`config.mk`:
```
export PLATFORM = ihp-sg13g2
export DESIGN_NAME = serial_adder_ctrl_flat
export DESIGN_NICKNAME = d
export VERILOG_FILES = /design/src/rtl/serial_adder_ctrl_pkg.sv /design/src/rtl/serial_adder_ctrl_if.sv /design/src/rtl/serial_adder_ctrl_fa_cell.sv /design/src/rtl/serial_adder_ctrl.sv /design/src/flat_wrapper.sv
export SDC_FILE = /design/constraint.sdc
export NUM_CORES = 1
export LEC_CHECK = 0
export BUFFER_PORTS_ARGS = -buffer_cell sg13g2_buf_2
export CORE_ASPECT_RATIO = 0.6
export CORE_MARGIN = 22
export CORE_UTILIZATION = 35
export CTS_CLUSTER_DIAMETER = 80
export DETAILED_ROUTE_END_ITERATION = 16
export GPL_TIMING_DRIVEN = 0
export HOLD_SLACK_MARGIN = 0.1
export PLACE_DENSITY = 0.56
export SYNTH_ARGS = -nofsm -noshare
export SYNTH_HDL_FRONTEND = slang
export SYNTH_SLANG_ARGS = --single-unit
```
`constraint.sdc`:
```
create_clock -name clk -period 1.1 [get_ports clk]
set_clock_uncertainty 0.05 [all_clocks]
set_input_delay 0.055 -clock clk [delete_from_list [all_inputs] [get_ports clk]]
set_output_delay 0.055 -clock clk [all_outputs]
set_load 0.005 [all_outputs]
```
`src/rtl/serial_adder_ctrl_pkg.sv`:
```
// -----------------------------------------------------------------------------
// serial_adder_ctrl_pkg
//  Shared definitions for the bit-serial adder slice:
//   - DEF_WIDTH : default operand/result width
//   - state_e   : controller states (IDLE=0, ADD=1, DONE=2)
// -----------------------------------------------------------------------------
package serial_adder_ctrl_pkg;

   localparam int DEF_WIDTH = 8;

   typedef enum logic [1:0] {
      ST_IDLE = 2'd0,
      ST_ADD  = 2'd1,
      ST_DONE = 2'd2
   } state_e;

endpackage : serial_adder_ctrl_pkg

```
`src/rtl/serial_adder_ctrl_if.sv`:
```
// -----------------------------------------------------------------------------
// serial_adder_ctrl_if
//  Request/response bundle between a requester and the serial adder.
//   start        : request, accepted only when the adder is idle or done
//   a, b, c_in   : operands and carry-in, captured on the accepting edge
//   busy         : addition in progress
//   done         : one-cycle result-valid pulse
//   sum, c_out   : result, held until the next result is produced
//  Modports: master = requester side, slave = adder side.
// -----------------------------------------------------------------------------
interface serial_adder_ctrl_if
   import serial_adder_ctrl_pkg::*;
#(
   parameter int WIDTH = DEF_WIDTH
);

   logic             start;
   logic [WIDTH-1:0] a;
   logic [WIDTH-1:0] b;
   logic             c_in;
   logic             busy;
   logic             done;
   logic [WIDTH-1:0] sum;
   logic             c_out;

   modport master (
      output start, a, b, c_in,
      input  busy, done, sum, c_out
   );

   modport slave (
      input  start, a, b, c_in,
      output busy, done, sum, c_out
   );

endinterface : serial_adder_ctrl_if

```
`src/rtl/serial_adder_ctrl_fa_cell.sv`:
```
// -----------------------------------------------------------------------------
// fa_cell
//  Single 1-bit full adder built from and/or/not gates in sum-of-products form.
//   a, b, c_in : input bits
//   sum        : a ^ b ^ c_in (as four minterms)
//   c_out      : majority(a, b, c_in)
// -----------------------------------------------------------------------------
module fa_cell (
   input  logic a,
   input  logic b,
   input  logic c_in,
   output logic sum,
   output logic c_out
);

   logic na, nb, nc;
   logic m1, m2, m4, m7;
   logic p_ab, p_ac, p_bc;

   not u_na (na, a);
   not u_nb (nb, b);
   not u_nc (nc, c_in);

   // Odd-parity minterms: 001, 010, 100, 111 (a b c_in).
   and u_m1 (m1, na, nb, c_in);
   and u_m2 (m2, na, b,  nc);
   and u_m4 (m4, a,  nb, nc);
   and u_m7 (m7, a,  b,  c_in);
   or  u_s  (sum, m1, m2, m4, m7);

   and u_ab (p_ab, a, b);
   and u_ac (p_ac, a, c_in);
   and u_bc (p_bc, b, c_in);
   or  u_co (c_out, p_ab, p_ac, p_bc);

endmodule : fa_cell

```
`src/rtl/serial_adder_ctrl.sv`:
```
// -----------------------------------------------------------------------------
// serial_adder_ctrl
//  Bit-serial WIDTH-bit adder. One fa_cell adds the operands LSB-first, one bit
//  per clock. A request is accepted when start is high in IDLE or DONE; the
//  result appears with a one-cycle done pulse WIDTH cycles after acceptance.
//  Ports:
//   clk   : rising-edge clock
//   rst_n : asynchronous active-low reset
//   bus   : serial_adder_ctrl_if.slave (start/a/b/c_in in, busy/done/sum/c_out out)
//  sum/c_out are registered and only update when a full result is ready.
// -----------------------------------------------------------------------------
module serial_adder_ctrl
   import serial_adder_ctrl_pkg::*;
#(
   parameter int WIDTH = DEF_WIDTH,
   parameter int CNT_W = $clog2(WIDTH)
) (
   input  logic               clk,
   input  logic               rst_n,
   serial_adder_ctrl_if.slave bus
);

   localparam logic [CNT_W-1:0] LAST_BIT = CNT_W'(WIDTH - 1);

   state_e           state_q,   state_d;
   logic [CNT_W-1:0] cnt_q,     cnt_d;
   logic             carry_q,   carry_d;
   logic [WIDTH-1:0] shift_a_q, shift_a_d;
   logic [WIDTH-1:0] shift_b_q, shift_b_d;
   logic [WIDTH-1:0] res_q,     res_d;
   logic [WIDTH-1:0] sum_q,     sum_d;
   logic             c_out_q,   c_out_d;
   logic             done_q,    done_d;

   logic cell_sum;
   logic cell_c_out;

   fa_cell u_fa_cell (
      .a     (shift_a_q[0]),
      .b     (shift_b_q[0]),
      .c_in  (carry_q),
      .sum   (cell_sum),
      .c_out (cell_c_out)
   );

   // NOTE: every _d signal is given its hold value before the case statement,
   // so no path through the block leaves it unassigned and no latch appears.
   always_comb begin
      state_d   = state_q;
      cnt_d     = cnt_q;
      carry_d   = carry_q;
      shift_a_d = shift_a_q;
      shift_b_d = shift_b_q;
      res_d     = res_q;
      sum_d     = sum_q;
      c_out_d   = c_out_q;
      done_d    = 1'b0;

      case (state_q)
         ST_IDLE, ST_DONE: begin
            // A start in DONE is accepted back-to-back; the pulse for the
            // previous result is already on done_q this cycle.
            if (bus.start) begin
               shift_a_d = bus.a;
               shift_b_d = bus.b;
               carry_d   = bus.c_in;
               res_d     = '0;
               cnt_d     = '0;
               state_d   = ST_ADD;
            end else begin
               state_d   = ST_IDLE;
            end
         end

         ST_ADD: begin
            // Result bits enter at the MSB so after WIDTH shifts the LSB
            // computed first sits at bit 0.
            res_d     = {cell_sum, res_q[WIDTH-1:1]};
            carry_d   = cell_c_out;
            shift_a_d = shift_a_q >> 1;
            shift_b_d = shift_b_q >> 1;
            cnt_d     = cnt_q + CNT_W'(1);
            if (cnt_q == LAST_BIT) begin
               sum_d   = {cell_sum, res_q[WIDTH-1:1]};
               c_out_d = cell_c_out;
               done_d  = 1'b1;
               cnt_d   = '0;
               state_d = ST_DONE;
            end
         end

         default: state_d = ST_IDLE;
      endcase
   end

   // NOTE: the operand and result shift registers are plain flops, not a
   // memory, so they take the reset like every other piece of state.
   always_ff @(posedge clk or negedge rst_n) begin
      if (!rst_n) begin
         state_q   <= ST_IDLE;
         cnt_q     <= '0;
         carry_q   <= 1'b0;
         shift_a_q <= '0;
         shift_b_q <= '0;
         res_q     <= '0;
         sum_q     <= '0;
         c_out_q   <= 1'b0;
         done_q    <= 1'b0;
      end else begin
         // NOTE: non-blocking updates so every flop samples pre-edge values.
         state_q   <= state_d;
         cnt_q     <= cnt_d;
         carry_q   <= carry_d;
         shift_a_q <= shift_a_d;
         shift_b_q <= shift_b_d;
         res_q     <= res_d;
         sum_q     <= sum_d;
         c_out_q   <= c_out_d;
         done_q    <= done_d;
      end
   end

   assign bus.busy  = (state_q == ST_ADD);
   assign bus.done  = done_q;
   assign bus.sum   = sum_q;
   assign bus.c_out = c_out_q;

endmodule : serial_adder_ctrl

```
`src/flat_wrapper.sv`:
```
// flat-port wrapper written by rule: the top's interface ports become plain ports
module serial_adder_ctrl_flat import serial_adder_ctrl_pkg::*;
#(
   parameter int WIDTH = DEF_WIDTH,
   parameter int CNT_W = $clog2(WIDTH)
)
  (clk, rst_n, bus_start, bus_a, bus_b, bus_c_in, bus_busy, bus_done, bus_sum, bus_c_out);
  serial_adder_ctrl_if #(.WIDTH(WIDTH)) bus_i ();
  input  logic clk;
  input  logic rst_n;
  input wire logic [$bits(bus_i.start)-1:0] bus_start;
  input wire logic [$bits(bus_i.a)-1:0] bus_a;
  input wire logic [$bits(bus_i.b)-1:0] bus_b;
  input wire logic [$bits(bus_i.c_in)-1:0] bus_c_in;
  output wire logic [$bits(bus_i.busy)-1:0] bus_busy;
  output wire logic [$bits(bus_i.done)-1:0] bus_done;
  output wire logic [$bits(bus_i.sum)-1:0] bus_sum;
  output wire logic [$bits(bus_i.c_out)-1:0] bus_c_out;
  assign bus_i.start = bus_start;
  assign bus_i.a = bus_a;
  assign bus_i.b = bus_b;
  assign bus_i.c_in = bus_c_in;
  assign bus_busy = bus_i.busy;
  assign bus_done = bus_i.done;
  assign bus_sum = bus_i.sum;
  assign bus_c_out = bus_i.c_out;
  serial_adder_ctrl #(.WIDTH(WIDTH), .CNT_W(CNT_W)) u_core (.clk(clk), .rst_n(rst_n), .bus(bus_i));
endmodule
```
`ihp-sg13g2_excerpts/config.mk`:
```
# Excerpt of ihp-sg13g2/config.mk
# A value set with ?= is a default, which the design's own settings replace.
export DONT_USE_CELLS += \
sg13g2_lgcp_1 \
sg13g2_sighold \
sg13g2_slgcp_1 \
sg13g2_dfrbp_2
export IO_PLACER_V ?= Metal2
export IO_PLACER_H ?= Metal3
export CORE_MARGIN ?= 17.5
export PLACE_DENSITY ?= 0.65
export MIN_ROUTING_LAYER    ?= Metal2
export MAX_ROUTING_LAYER    ?= Metal5
```
`ihp-sg13g2_excerpts/tech.lef`:
```
# Excerpt of ihp-sg13g2/lef/sg13g2_tech.lef
LAYER Metal2
  TYPE ROUTING ;
  DIRECTION VERTICAL ;
  PITCH 0.48 ;
  WIDTH 0.20 ;
END Metal2
LAYER Metal3
  TYPE ROUTING ;
  DIRECTION HORIZONTAL ;
  PITCH 0.42 ;
  WIDTH 0.20 ;
END Metal3
LAYER Metal4
  TYPE ROUTING ;
  DIRECTION VERTICAL ;
  PITCH 0.48 ;
  WIDTH 0.20 ;
END Metal4
LAYER Metal5
  TYPE ROUTING ;
  DIRECTION HORIZONTAL ;
  PITCH 0.42 ;
  WIDTH 0.20 ;
END Metal5
# Excerpt of ihp-sg13g2/lef/sg13g2_stdcell.lef
SITE CoreSite
  CLASS CORE ;
  SIZE 0.48 BY 3.78 ;
END CoreSite
```
`ihp-sg13g2_excerpts/setRC.tcl`:
```
# Excerpt of ihp-sg13g2/setRC.tcl
# kohm/um and pF/um, for estimates until the routed wires are extracted.
set_layer_rc -layer Metal2 -resistance 2.53519E-03 -capacitance 1.69121E-04
set_layer_rc -layer Metal3 -resistance 1.54329E-03 -capacitance 1.82832E-04
set_layer_rc -layer Metal4 -resistance 6.31424E-04 -capacitance 1.66454E-04
set_layer_rc -layer Metal5 -resistance 6.84051E-04 -capacitance 8.57431E-05
set_wire_rc -signal -resistance 2.07259E-03 -capacitance 1.73072E-04
set_wire_rc -clock -resistance 2.48603E-03 -capacitance 1.44812E-04
```
`ihp-sg13g2_excerpts/cells.lib`:
```
/* Parts of the Liberty data used for synthesis and timing (excerpt, values as in the source). It
   holds, for a selection of cell families, the type with the most instances after synthesis of run
   1. Some cells of the worst setup path after synthesis of run 1 are included. Some of that path's
   arcs have their delay table, with only the index points near the path's slews and loads. Where
   several tables fit an arc's edges, the slowest sets its delay; tables that set no delay on this
   path are left out. Further tables are examples, with their first few index points only.
   Everything else is left out. */
/* ihp-sg13g2/lib/sg13g2_stdcell_typ_1p20V_25C.lib */
library (sg13g2_stdcell_typ_1p20V_25C) {
  delay_model : table_lookup;
  capacitive_load_unit (1,pf);
  leakage_power_unit : "1pW";
  time_unit : "1ns";
  voltage_unit : "1V";
  input_threshold_pct_fall : 50;
  input_threshold_pct_rise : 50;
  nom_temperature : 25;
  nom_voltage : 1.2;
  output_threshold_pct_fall : 50;
  output_threshold_pct_rise : 50;
  slew_lower_threshold_pct_fall : 20;
  slew_lower_threshold_pct_rise : 20;
  slew_upper_threshold_pct_fall : 80;
  slew_upper_threshold_pct_rise : 80;
  operating_conditions (sg13g2_stdcell_typ_1p20V_25C) {
    process : 1;
    temperature : 25;
    voltage : 1.2;
  }
  lu_table_template (TIMING_DELAY_7x7ds1) {
    variable_1 : input_net_transition;
    variable_2 : total_output_net_capacitance;
  }
  power_lut_template (passive_POWER_7x1ds1) {
    variable_1 : input_transition_time;
  }
  cell (sg13g2_and2_1) {
    area : 9.072;
    pin (X) {
      direction : "output";
      function : "(A*B)";
      max_capacitance : 0.3;
      timing () {
        related_pin : "B";
        timing_sense : positive_unate;
        timing_type : combinational;
        cell_rise (TIMING_DELAY_7x7ds1) {
          index_1 ("0.0186, 0.0966");
          index_2 ("0.001, 0.0234");
          values ( \
            "0.0708644, 0.139707", \
            "0.101782, 0.171414" \
          );
        }
      }
    }
    pin (A) {
      direction : "input";
      capacitance : 0.00254256;
    }
    pin (B) {
      direction : "input";
      capacitance : 0.00253612;
    }
  }
  cell (sg13g2_and3_2) {
    area : 12.7008;
    pin (X) {
      direction : "output";
      function : "(A*B*C)";
      max_capacitance : 0.6;
      timing () {
        related_pin : "B";
        timing_sense : positive_unate;
        timing_type : combinational;
        cell_rise (TIMING_DELAY_7x7ds1) {
          index_1 ("0.0186, 0.0966, 0.174");
          index_2 ("0.001, 0.0468, 0.078");
          values ( \
            "0.121094, 0.210044, 0.255274", \
            "0.153584, 0.242931, 0.288392", \
            "0.179479, 0.270298, 0.315952" \
          );
        }
      }
    }
    pin (A) {
      direction : "input";
      capacitance : 0.00255446;
    }
    pin (B) {
      direction : "input";
      capacitance : 0.00252396;
    }
    pin (C) {
      direction : "input";
      capacitance : 0.00252784;
    }
  }
  cell (sg13g2_buf_8) {
    area : 23.5872;
    pin (X) {
      direction : "output";
      function : "A";
      max_capacitance : 2.4;
      timing () {
        related_pin : "A";
        timing_sense : positive_unate;
        timing_type : combinational;
        cell_rise (TIMING_DELAY_7x7ds1) {
          index_1 ("0.0186, 0.0966");
          index_2 ("0.001, 0.1872");
          values ( \
            "0.0558704, 0.128711", \
            "0.0936785, 0.167695" \
          );
        }
      }
    }
    pin (A) {
      direction : "input";
      capacitance : 0.00856578;
    }
  }
  cell (sg13g2_dfrbpq_1) {
    area : 48.9888;
    cell_leakage_power : 510.516;
    pin (Q) {
      direction : "output";
      function : "IQ";
      max_capacitance : 0.3;
      timing () {
        related_pin : "CLK";
        timing_sense : non_unate;
        timing_type : rising_edge;
        cell_rise (TIMING_DELAY_7x7ds1) {
          index_1 ("0.0186, 0.0966, 0.174");
          index_2 ("0.001, 0.0234");
          values ( \
            "0.156312, 0.221556", \
            "0.193883, 0.259702", \
            "0.219552, 0.28525" \
          );
        }
      }
    }
    pin (CLK) {
      direction : "input";
      capacitance : 0.00276968;
      internal_power () {
        rise_power (passive_POWER_7x1ds1) {
          index_1 ("0.0186, 0.0966");
          values ( \
            "0.0110468, 0.0106605" \
          );
        }
      }
    }
    pin (D) {
      direction : "input";
      capacitance : 0.00141962;
    }
    pin (RESET_B) {
      direction : "input";
      capacitance : 0.00508666;
    }
    ff (IQ,IQN) {
      clear : "RESET_B'";
      clocked_on : "CLK";
      next_state : "D";
    }
  }
  cell (sg13g2_mux2_1) {
    area : 18.144;
    cell_leakage_power : 246.339;
    pin (X) {
      direction : "output";
      function : "(!S*A0)+(S*A1)";
      max_capacitance : 0.3;
      timing () {
        related_pin : "S";
        timing_sense : negative_unate;
        timing_type : combinational;
        when : "(A0 * !A1)";
        cell_fall (TIMING_DELAY_7x7ds1) {
          index_1 ("0.0186, 0.0966, 0.174");
          index_2 ("0.001, 0.0234, 0.039");
          values ( \
            "0.138607, 0.204684, 0.240811", \
            "0.171992, 0.237997, 0.274246", \
            "0.193266, 0.259153, 0.295551" \
          );
        }
      }
    }
    pin (A0) {
      direction : "input";
      capacitance : 0.00278055;
    }
    pin (A1) {
      direction : "input";
      capacitance : 0.00288461;
    }
    pin (S) {
      direction : "input";
      capacitance : 0.00505031;
    }
  }
  cell (sg13g2_o21ai_1) {
    area : 9.072;
    cell_leakage_power : 126.64;
    pin (Y) {
      direction : "output";
      function : "!((A1+A2)*B1)";
      max_capacitance : 0.3;
    }
    pin (A1) {
      direction : "input";
      capacitance : 0.00337155;
    }
    pin (A2) {
      direction : "input";
      capacitance : 0.0033406;
    }
    pin (B1) {
      direction : "input";
      capacitance : 0.00320963;
    }
  }
}
```
# ---- The excerpt's cells in the synthesized netlist of run 1
# cell_type n area_um2
set synth_cell_usage {}
lappend synth_cell_usage {dfrbpq_1 39 1910.6}
lappend synth_cell_usage {mux2_1 38 689.5}
lappend synth_cell_usage {o21ai_1 11 99.8}
lappend synth_cell_usage {and2_1 2 18.1}
lappend synth_cell_usage {buf_8 1 23.6}
lappend synth_cell_usage {and3_2 1 12.7}
lappend synth_cell_usage {{other types (15)} 40 379.2}
lappend synth_cell_usage {total 132 3133.5}

# ---- Slew, load and delay along the worst setup path after synthesis of run 1
# OpenSTA, ideal clock, no wires.
dict set report synth_path_start {
  path_type {register to register}
  launch_clock_arrival_ns 0.0000
}
# cell_type pins edges input_slew_ns fanout load_pF arc_delay_ns t_out_ns
set synth_arcs {}
lappend synth_arcs {dfrbpq_1 CLK->Q rise->rise 0.0000 6 0.0179 0.1963 0.1963}
lappend synth_arcs {and3_2 B->X rise->rise 0.0818 3 0.0087 0.1625 0.3588}
lappend synth_arcs {and2_1 B->X rise->rise 0.0452 1 0.0087 0.1052 0.4640}
lappend synth_arcs {buf_8 A->X rise->rise 0.0491 10 0.0473 0.0889 0.5529}
lappend synth_arcs {mux2_1 S->X rise->fall 0.0379 1 0.0014 0.1482 0.7010}
dict set report synth_path_end {
  arrival_ns 0.7010
  t_required_ns 0.9281
  slack_ns 0.2270
}

==> reports/results.ini, run 1 <==
[clocking]
cts_made_buffers=9
ctsLongestPathBuffers=2
root_buffer=buf_4
worstSkewPairLatency_ns=0.22
clock_sinks=39
h-tree-depth=3
postCtsSetupBuffers=0
path_clk_slew_ns=0.04
cts_tree=built

[setup_path]
slowest_stage=dlygate4sd3_1
path_cells=dlygate4sd3_1, buf_2, nand2b_2, buf_4, buf_4, mux2_1, mux2_1
cp.required_ns=1.15
critPathMaxStageDelay_ns=0.36
start_kind=input port
cp.arrival_ns=1.09
r2r_cells=5
worstSetupEndpointType=flop
path_buf_inv=4
cp.depth=7
crit_path_max_fanout=8
crit_type=in -> reg
crit_family=buffers and inverters

[finish]
syn_to_final_growth_pct=25.9
n_antenna_cell=0
layout_common_cells=mux2_1, dfrbpq_1, buf_2, dlygate4sd3_1, buf_4
post-route-util_pct=45.1
layout-drive-gt1-share_pct=26.7
nNetsFinal=223
final_cells=202

[die]
fp.coreArea_sq_um=8760
die_w_um=166
start_util_pct=35.8
die_h_um=117
fp.dieArea_sq_um=19500
rows=19
io_pins=31
taps=0

[timing]
hold_violations=0
post-route-period-util_pct=93.9
rsz0062_at_grt=no
min_period_ns=1.03
relSlewSlack_pct=90.4
max_freq_mhz=968
drv_fanout=0
worst_pin_slew_ns=0.241
drv_slew=0
setup_viol=0

[synth]
yosysSeqAreaShare_pct=61.0
synth_warnings=1
syn_nets=152
avgSynthCellArea_sq_um=23.7
synthDominantCellAreaShare_pct=61.0
yosysUniqueCellTypes=21
synth-seq-cells=39
synth_top_cell_by_area=dfrbpq_1
synth_area_sq_um=3130
synth.top_cells.by_area=dfrbpq_1, mux2_1, o21ai_1
syn_inst=132

[grt]
grt_pass1_vias=1382
overflow=0
antenna_found_initial=0
grt_usage_pct=4.08
grt_max_degree=9
grt_pass1_wl_mm=8.84

[drt]
vias=1202
wl_per_cell_um=27.2
drc_errors=0
drt-initial-drc-count=42
drt-pass1-iter-count=4
routed_via_density=5.95
finalWirelength_mm=5.49
ant_nets=0

[place]
dpl.hpwl_mm=4.26
dpl.cell_count=174
place_congestion=0.493
io_buffers=30

[worst_hold_path]
hold_class=in -> async

[power_and_ir_drop]
p_comb_share_pct=29.0
ir_drop_mv=10.1
seqPwrFrac_pct=58.7
p_leak_nw=329
pwr-share-clk_pct=12.3
swShare_pct=22.1
power.density_nw_per_um2=1250
cell_internal_pwr_w=0.00385
power.net_switching_w=0.00109

[outcome]
status=finished, final reports clean

[flow_run]
maxCapViolCount=0

-- synth_stat cells --
library cell and n:
inv_1 5, nand2b_2 2, buf_1 1, and2_1 2, buf_8 1, nor2_1 2, or3_1 2, inv_4 1
buf_2 1, nand2_1 8, nand3_1 6, mux2_1 38, xnor2_1 2, and3_1 1, a21o_1 1, a21oi_1 4
nor2b_1 1, buf_4 3, and3_2 1, o21ai_1 11, dfrbpq_1 39
-- worst paths after layout --
path	slack [ns]	endpoint	start
max	0.07	u_core.shift_b_q[6]$_DFFE_PN0P_	bus_start
min	0.13	u_core.res_q[2]$_DFFE_PN0P_	rst_n
max reg2reg	0.07	u_core.bus.sum[3]$_DFFE_PN0P_	u_core.cnt_q[0]$_DFFE_PN0P_
min reg2reg	0.24	u_core.res_q[1]$_DFFE_PN0P_	u_core.res_q[1]$_DFFE_PN0P_
max in group asynchronous	0.57	u_core.bus.sum[3]$_DFFE_PN0P_	rst_n
min in group clk	0.24	u_core.res_q[1]$_DFFE_PN0P_	u_core.res_q[1]$_DFFE_PN0P_
-- cell type report --
cell class,instances,area [sq um]
clock inverters,1,5.44
repair buffers,60,671
inverters,6,38.1
clock buffers,9,131
flip-flops and latches,39,1910
fillers,501,4810
plain buffers,6,83.5
multi-input cells,81,1100
-- through the flow --
step	power [W]	area [sq um]	setup TNS, ns	setup slack (ns)	hold WS [ns]
final	0.00494	3950	0	0.0667	0.134
after global routing	0.00519	3950	0	0.0203	0.144
after CTS	0.00497	3940	0	0.00528	0.133
after detailed placement	0.00431	3490	-1.38	-0.103	0.169
after global placement	0.00420	3410	0	0.125	0.170
after floorplan	0.00386	3130	0	0.227	0.101
-- timing repair --
| action | in CTS | in global routing |
|---|---|---|
| setup endpoints to repair | 22 | 15 |
| endpoints found under the hold margin | 18 | 0 |
| hold buffers | 18 | 0 |
| resized for setup | 5 | 3 |
-- state kept, by name (all words and copies together) (netlist names) --
register          flops
u_core.bus.done       1
u_core.carry_q        1
u_core.state_q        2
u_core.bus.c_out      1
u_core.bus.sum        8
u_core.shift_b_q      8
u_core.cnt_q          3
u_core.res_q          7
u_core.shift_a_q      8
-- routing by layer --
layer / wire (um) / vias to the layer above / GRT usage, %
Metal1: - / 632 / -
Metal2: 2990 / 561 / 10.3
Metal3: 2470 / 9 / 6.48
Metal4: 35 / 0 / 0
Metal5: 0 / - / 0
-- power groups by stage --
stage,combinational (W),sequential [W],clock [W]
2_1_floorplan,0.000992,0.00287,0
3_3_place_gp,0.00130,0.00290,0
3_5_place_dp,0.00139,0.00292,0
4_1_cts,0.00145,0.00290,0.000621
5_1_grt,0.00158,0.00295,0.000667
6_report,0.00143,0.00290,0.000606
-- cell families (layout without fill, tap and decap cells) --
| family | after synthesis | count (layout) | synth area share, % |
|---|---|---|---|
| AOI/OAI and AO/OA | 16 | 16 | 4.75 |
| xor gates and xnor gates | 2 | 2 | 0.926 |
| buffers and inverters | 12 | 82 | 3.88 |
| DFF | 39 | 39 | 61.0 |
| muxes | 38 | 38 | 22.0 |
| and+or+nand+nor | 25 | 25 | 7.47 |
Power figures use the tool's default switching activity.
==> inputs of run 2 (changes only) <==
- CTS_BUF_LIST: not set -> sg13g2_buf_8 sg13g2_buf_16
==> run 2 against run 1 <==
Compared with the run above:
- utilization is 1.9 points lower
- critical endpoint is now u_core.bus.sum[3]$_DFFE_PN0P_
- clock power rose by 58%
- first-iteration DRC count decreased by 50%
==> reports/results.ini, run 2 (synthesized netlist as in run 1, its figures left out) <==
[worst_hold_path]
hold_class=in -> reg
worstHoldStart=bus_b[5]
holdPathEnd=u_core.shift_b_q[5]$_DFFE_PN0P_
holdPathStages=3

[drt]
wl_per_cell_um=29.0
wl_metal2_mm=2.91
drt-pass1-iter-count=4
drc_errors=0
vias=1140
wl_metal4_um=71
drt-initial-drc-count=21
routed_via_density=6.10
ant_nets=0
wl_metal3_mm=2.40
finalWirelength_mm=5.42

[timing]
worst_pin_slew_ns=0.235
drv_slew=0
hold_ws_ns=0.122
hold_violations=0
min_period_ns=1.06
rsz0062_at_grt=no
max_freq_mhz=942
setup_viol=0
relSlewSlack_pct=90.6
drv_fanout=0
post-route-period-util_pct=96.5

[power_and_ir_drop]
p_comb_share_pct=26.6
power.net_switching_w=0.00113
p_leak_nw=337
swShare_pct=21.5
seqPwrFrac_pct=55.3
power.density_nw_per_um2=1390
ir_drop_mv=13.7
pwr-share-clk_pct=18.2
cell_internal_pwr_w=0.00412

[clocking]
path_clk_slew_ns=0.03
ctsLongestPathBuffers=2
worstSkewPairLatency_ns=0.17
cts_made_buffers=9
cts_tree=built
h-tree-depth=3
postCtsSetupBuffers=0
root_buffer=buf_8
clock_sinks=39

[setup_path]
cp.required_ns=1.10
rr_startpoint=u_core.cnt_q[0]$_DFFE_PN0P_
critPathMaxStageDelay_ns=0.23
crit_path_max_fanout=8
rrSetupSlack_ns=0.04
worstSetupEndpointType=flop
worstReg2RegEnd=u_core.bus.sum[3]$_DFFE_PN0P_
crit_family=simple AND/OR/NAND/NOR gates
slowest_stage=dfrbpq_1
r2r_cells=5
cp.arrival_ns=1.06
cp.depth=5
path_cells=and3_2, and2_1, buf_8, buf_4, mux2_1
crit_type=reg -> reg
start_kind=flop
path_buf_inv=2

[finish]
layout-drive-gt1-share_pct=28.3
nNetsFinal=208
syn_to_final_growth_pct=20.7
final_cells=187
final_common_cell=dfrbpq_1
layout_common_cells=dfrbpq_1, mux2_1, buf_2, o21ai_1, buf_8
n_antenna_cell=0

[grt]
grt_pass1_wl_mm=8.55
grt_usage_pct=3.96
overflow=0
grt_pass1_vias=1314
antenna_found_initial=0
grt_max_degree=9

[outcome]
status=finished, final reports clean

[flow_run]
maxCapViolCount=0

[place]
dpl.cell_count=174
io_buffers=30
dpl.hpwl_mm=4.26
place_congestion=0.493

[die]
start_util_pct=35.8
fp.dieArea_sq_um=19500
rows=19
die_h_um=117
die_w_um=166
io_pins=31
taps=0
fp.coreArea_sq_um=8760

[run 2: worst max-delay path by stage]
| stage | start | to | slack (ns) |
|---|---|---|---|
| global route | u_core.cnt_q[0]$_DFFE_PN0P_ | u_core.bus.sum[3]$_DFFE_PN0P_ | 0.002 |
| CTS | u_core.state_q[1]$_DFFE_PN0P_ | u_core.res_q[4]$_DFFE_PN0P_ | 0.01 |
| global placement | u_core.state_q[0]$_DFFE_PN0P_ | u_core.res_q[4]$_DFFE_PN0P_ | 0.13 |
| finish | u_core.cnt_q[0]$_DFFE_PN0P_ | u_core.bus.sum[3]$_DFFE_PN0P_ | 0.04 |
| detailed placement | u_core.state_q[0]$_DFFE_PN0P_ | u_core.shift_b_q[7]$_DFFE_PN0P_ | -0.10 |
| floorplan | u_core.cnt_q[0]$_DFFE_PN0P_ | u_core.bus.sum[7]$_DFFE_PN0P_ | 0.23 |
[run 2: power by group through the flow]
| stage | clock [W] | combinational (W) | sequential [W] |
|---|---|---|---|
| finish | 0.000956 | 0.00140 | 0.00290 |
| global route | 0.00102 | 0.00154 | 0.00295 |
| CTS | 0.000976 | 0.00142 | 0.00291 |
| floorplan | 0 | 0.000992 | 0.00287 |
| global placement | 0 | 0.00130 | 0.00290 |
| detailed placement | 0 | 0.00139 | 0.00292 |
[run 2: per-layer routing]
layer | global-route usage (%) | vias up | share of wire (%)
Metal1 | - | 601 | -
Metal2 | 9.91 | 525 | 54
Metal3 | 6.39 | 12 | 44
Metal4 | 0 | 2 | 1.3
Metal5 | 0 | - | 0.55
[run 2: stage by stage]
stage          power [W]  TNS, ns  utilization (%)  instance area [sq um]  setup slack [ns]
2_1_floorplan    0.00386        0                -                   3130             0.227
3_3_place_gp     0.00420        0             38.9                   3410             0.125
3_5_place_dp     0.00431    -1.38             39.9                   3490            -0.103
4_1_cts          0.00530        0             43.1                   3770            0.0138
5_1_grt          0.00551        0             43.2                   3780           0.00247
6_report         0.00526        0             43.2                   3780            0.0389
[run 2: worst min-delay path: stages]
cell    delay [ns]
buf_2         0.05
mux2_1        0.09
mux2_1        0.08
[run 2: repair_timing]
action | in CTS | in global routing
hold buffers | 3 | 0
gates resized for setup | 5 | 2
endpoints found under the hold margin | 3 | 0
setup endpoints to repair | 21 | 11
[run 2: cell type report]
class | count | area, sq um
inverters | 6 | 38.1
plain buffers | 6 | 83.5
fillers | 514 | 4980
clock buffers | 9 | 212
multi-input cells | 81 | 1100
clock inverters | 1 | 5.44
repair buffers | 45 | 426
flip-flops and latches | 39 | 1910
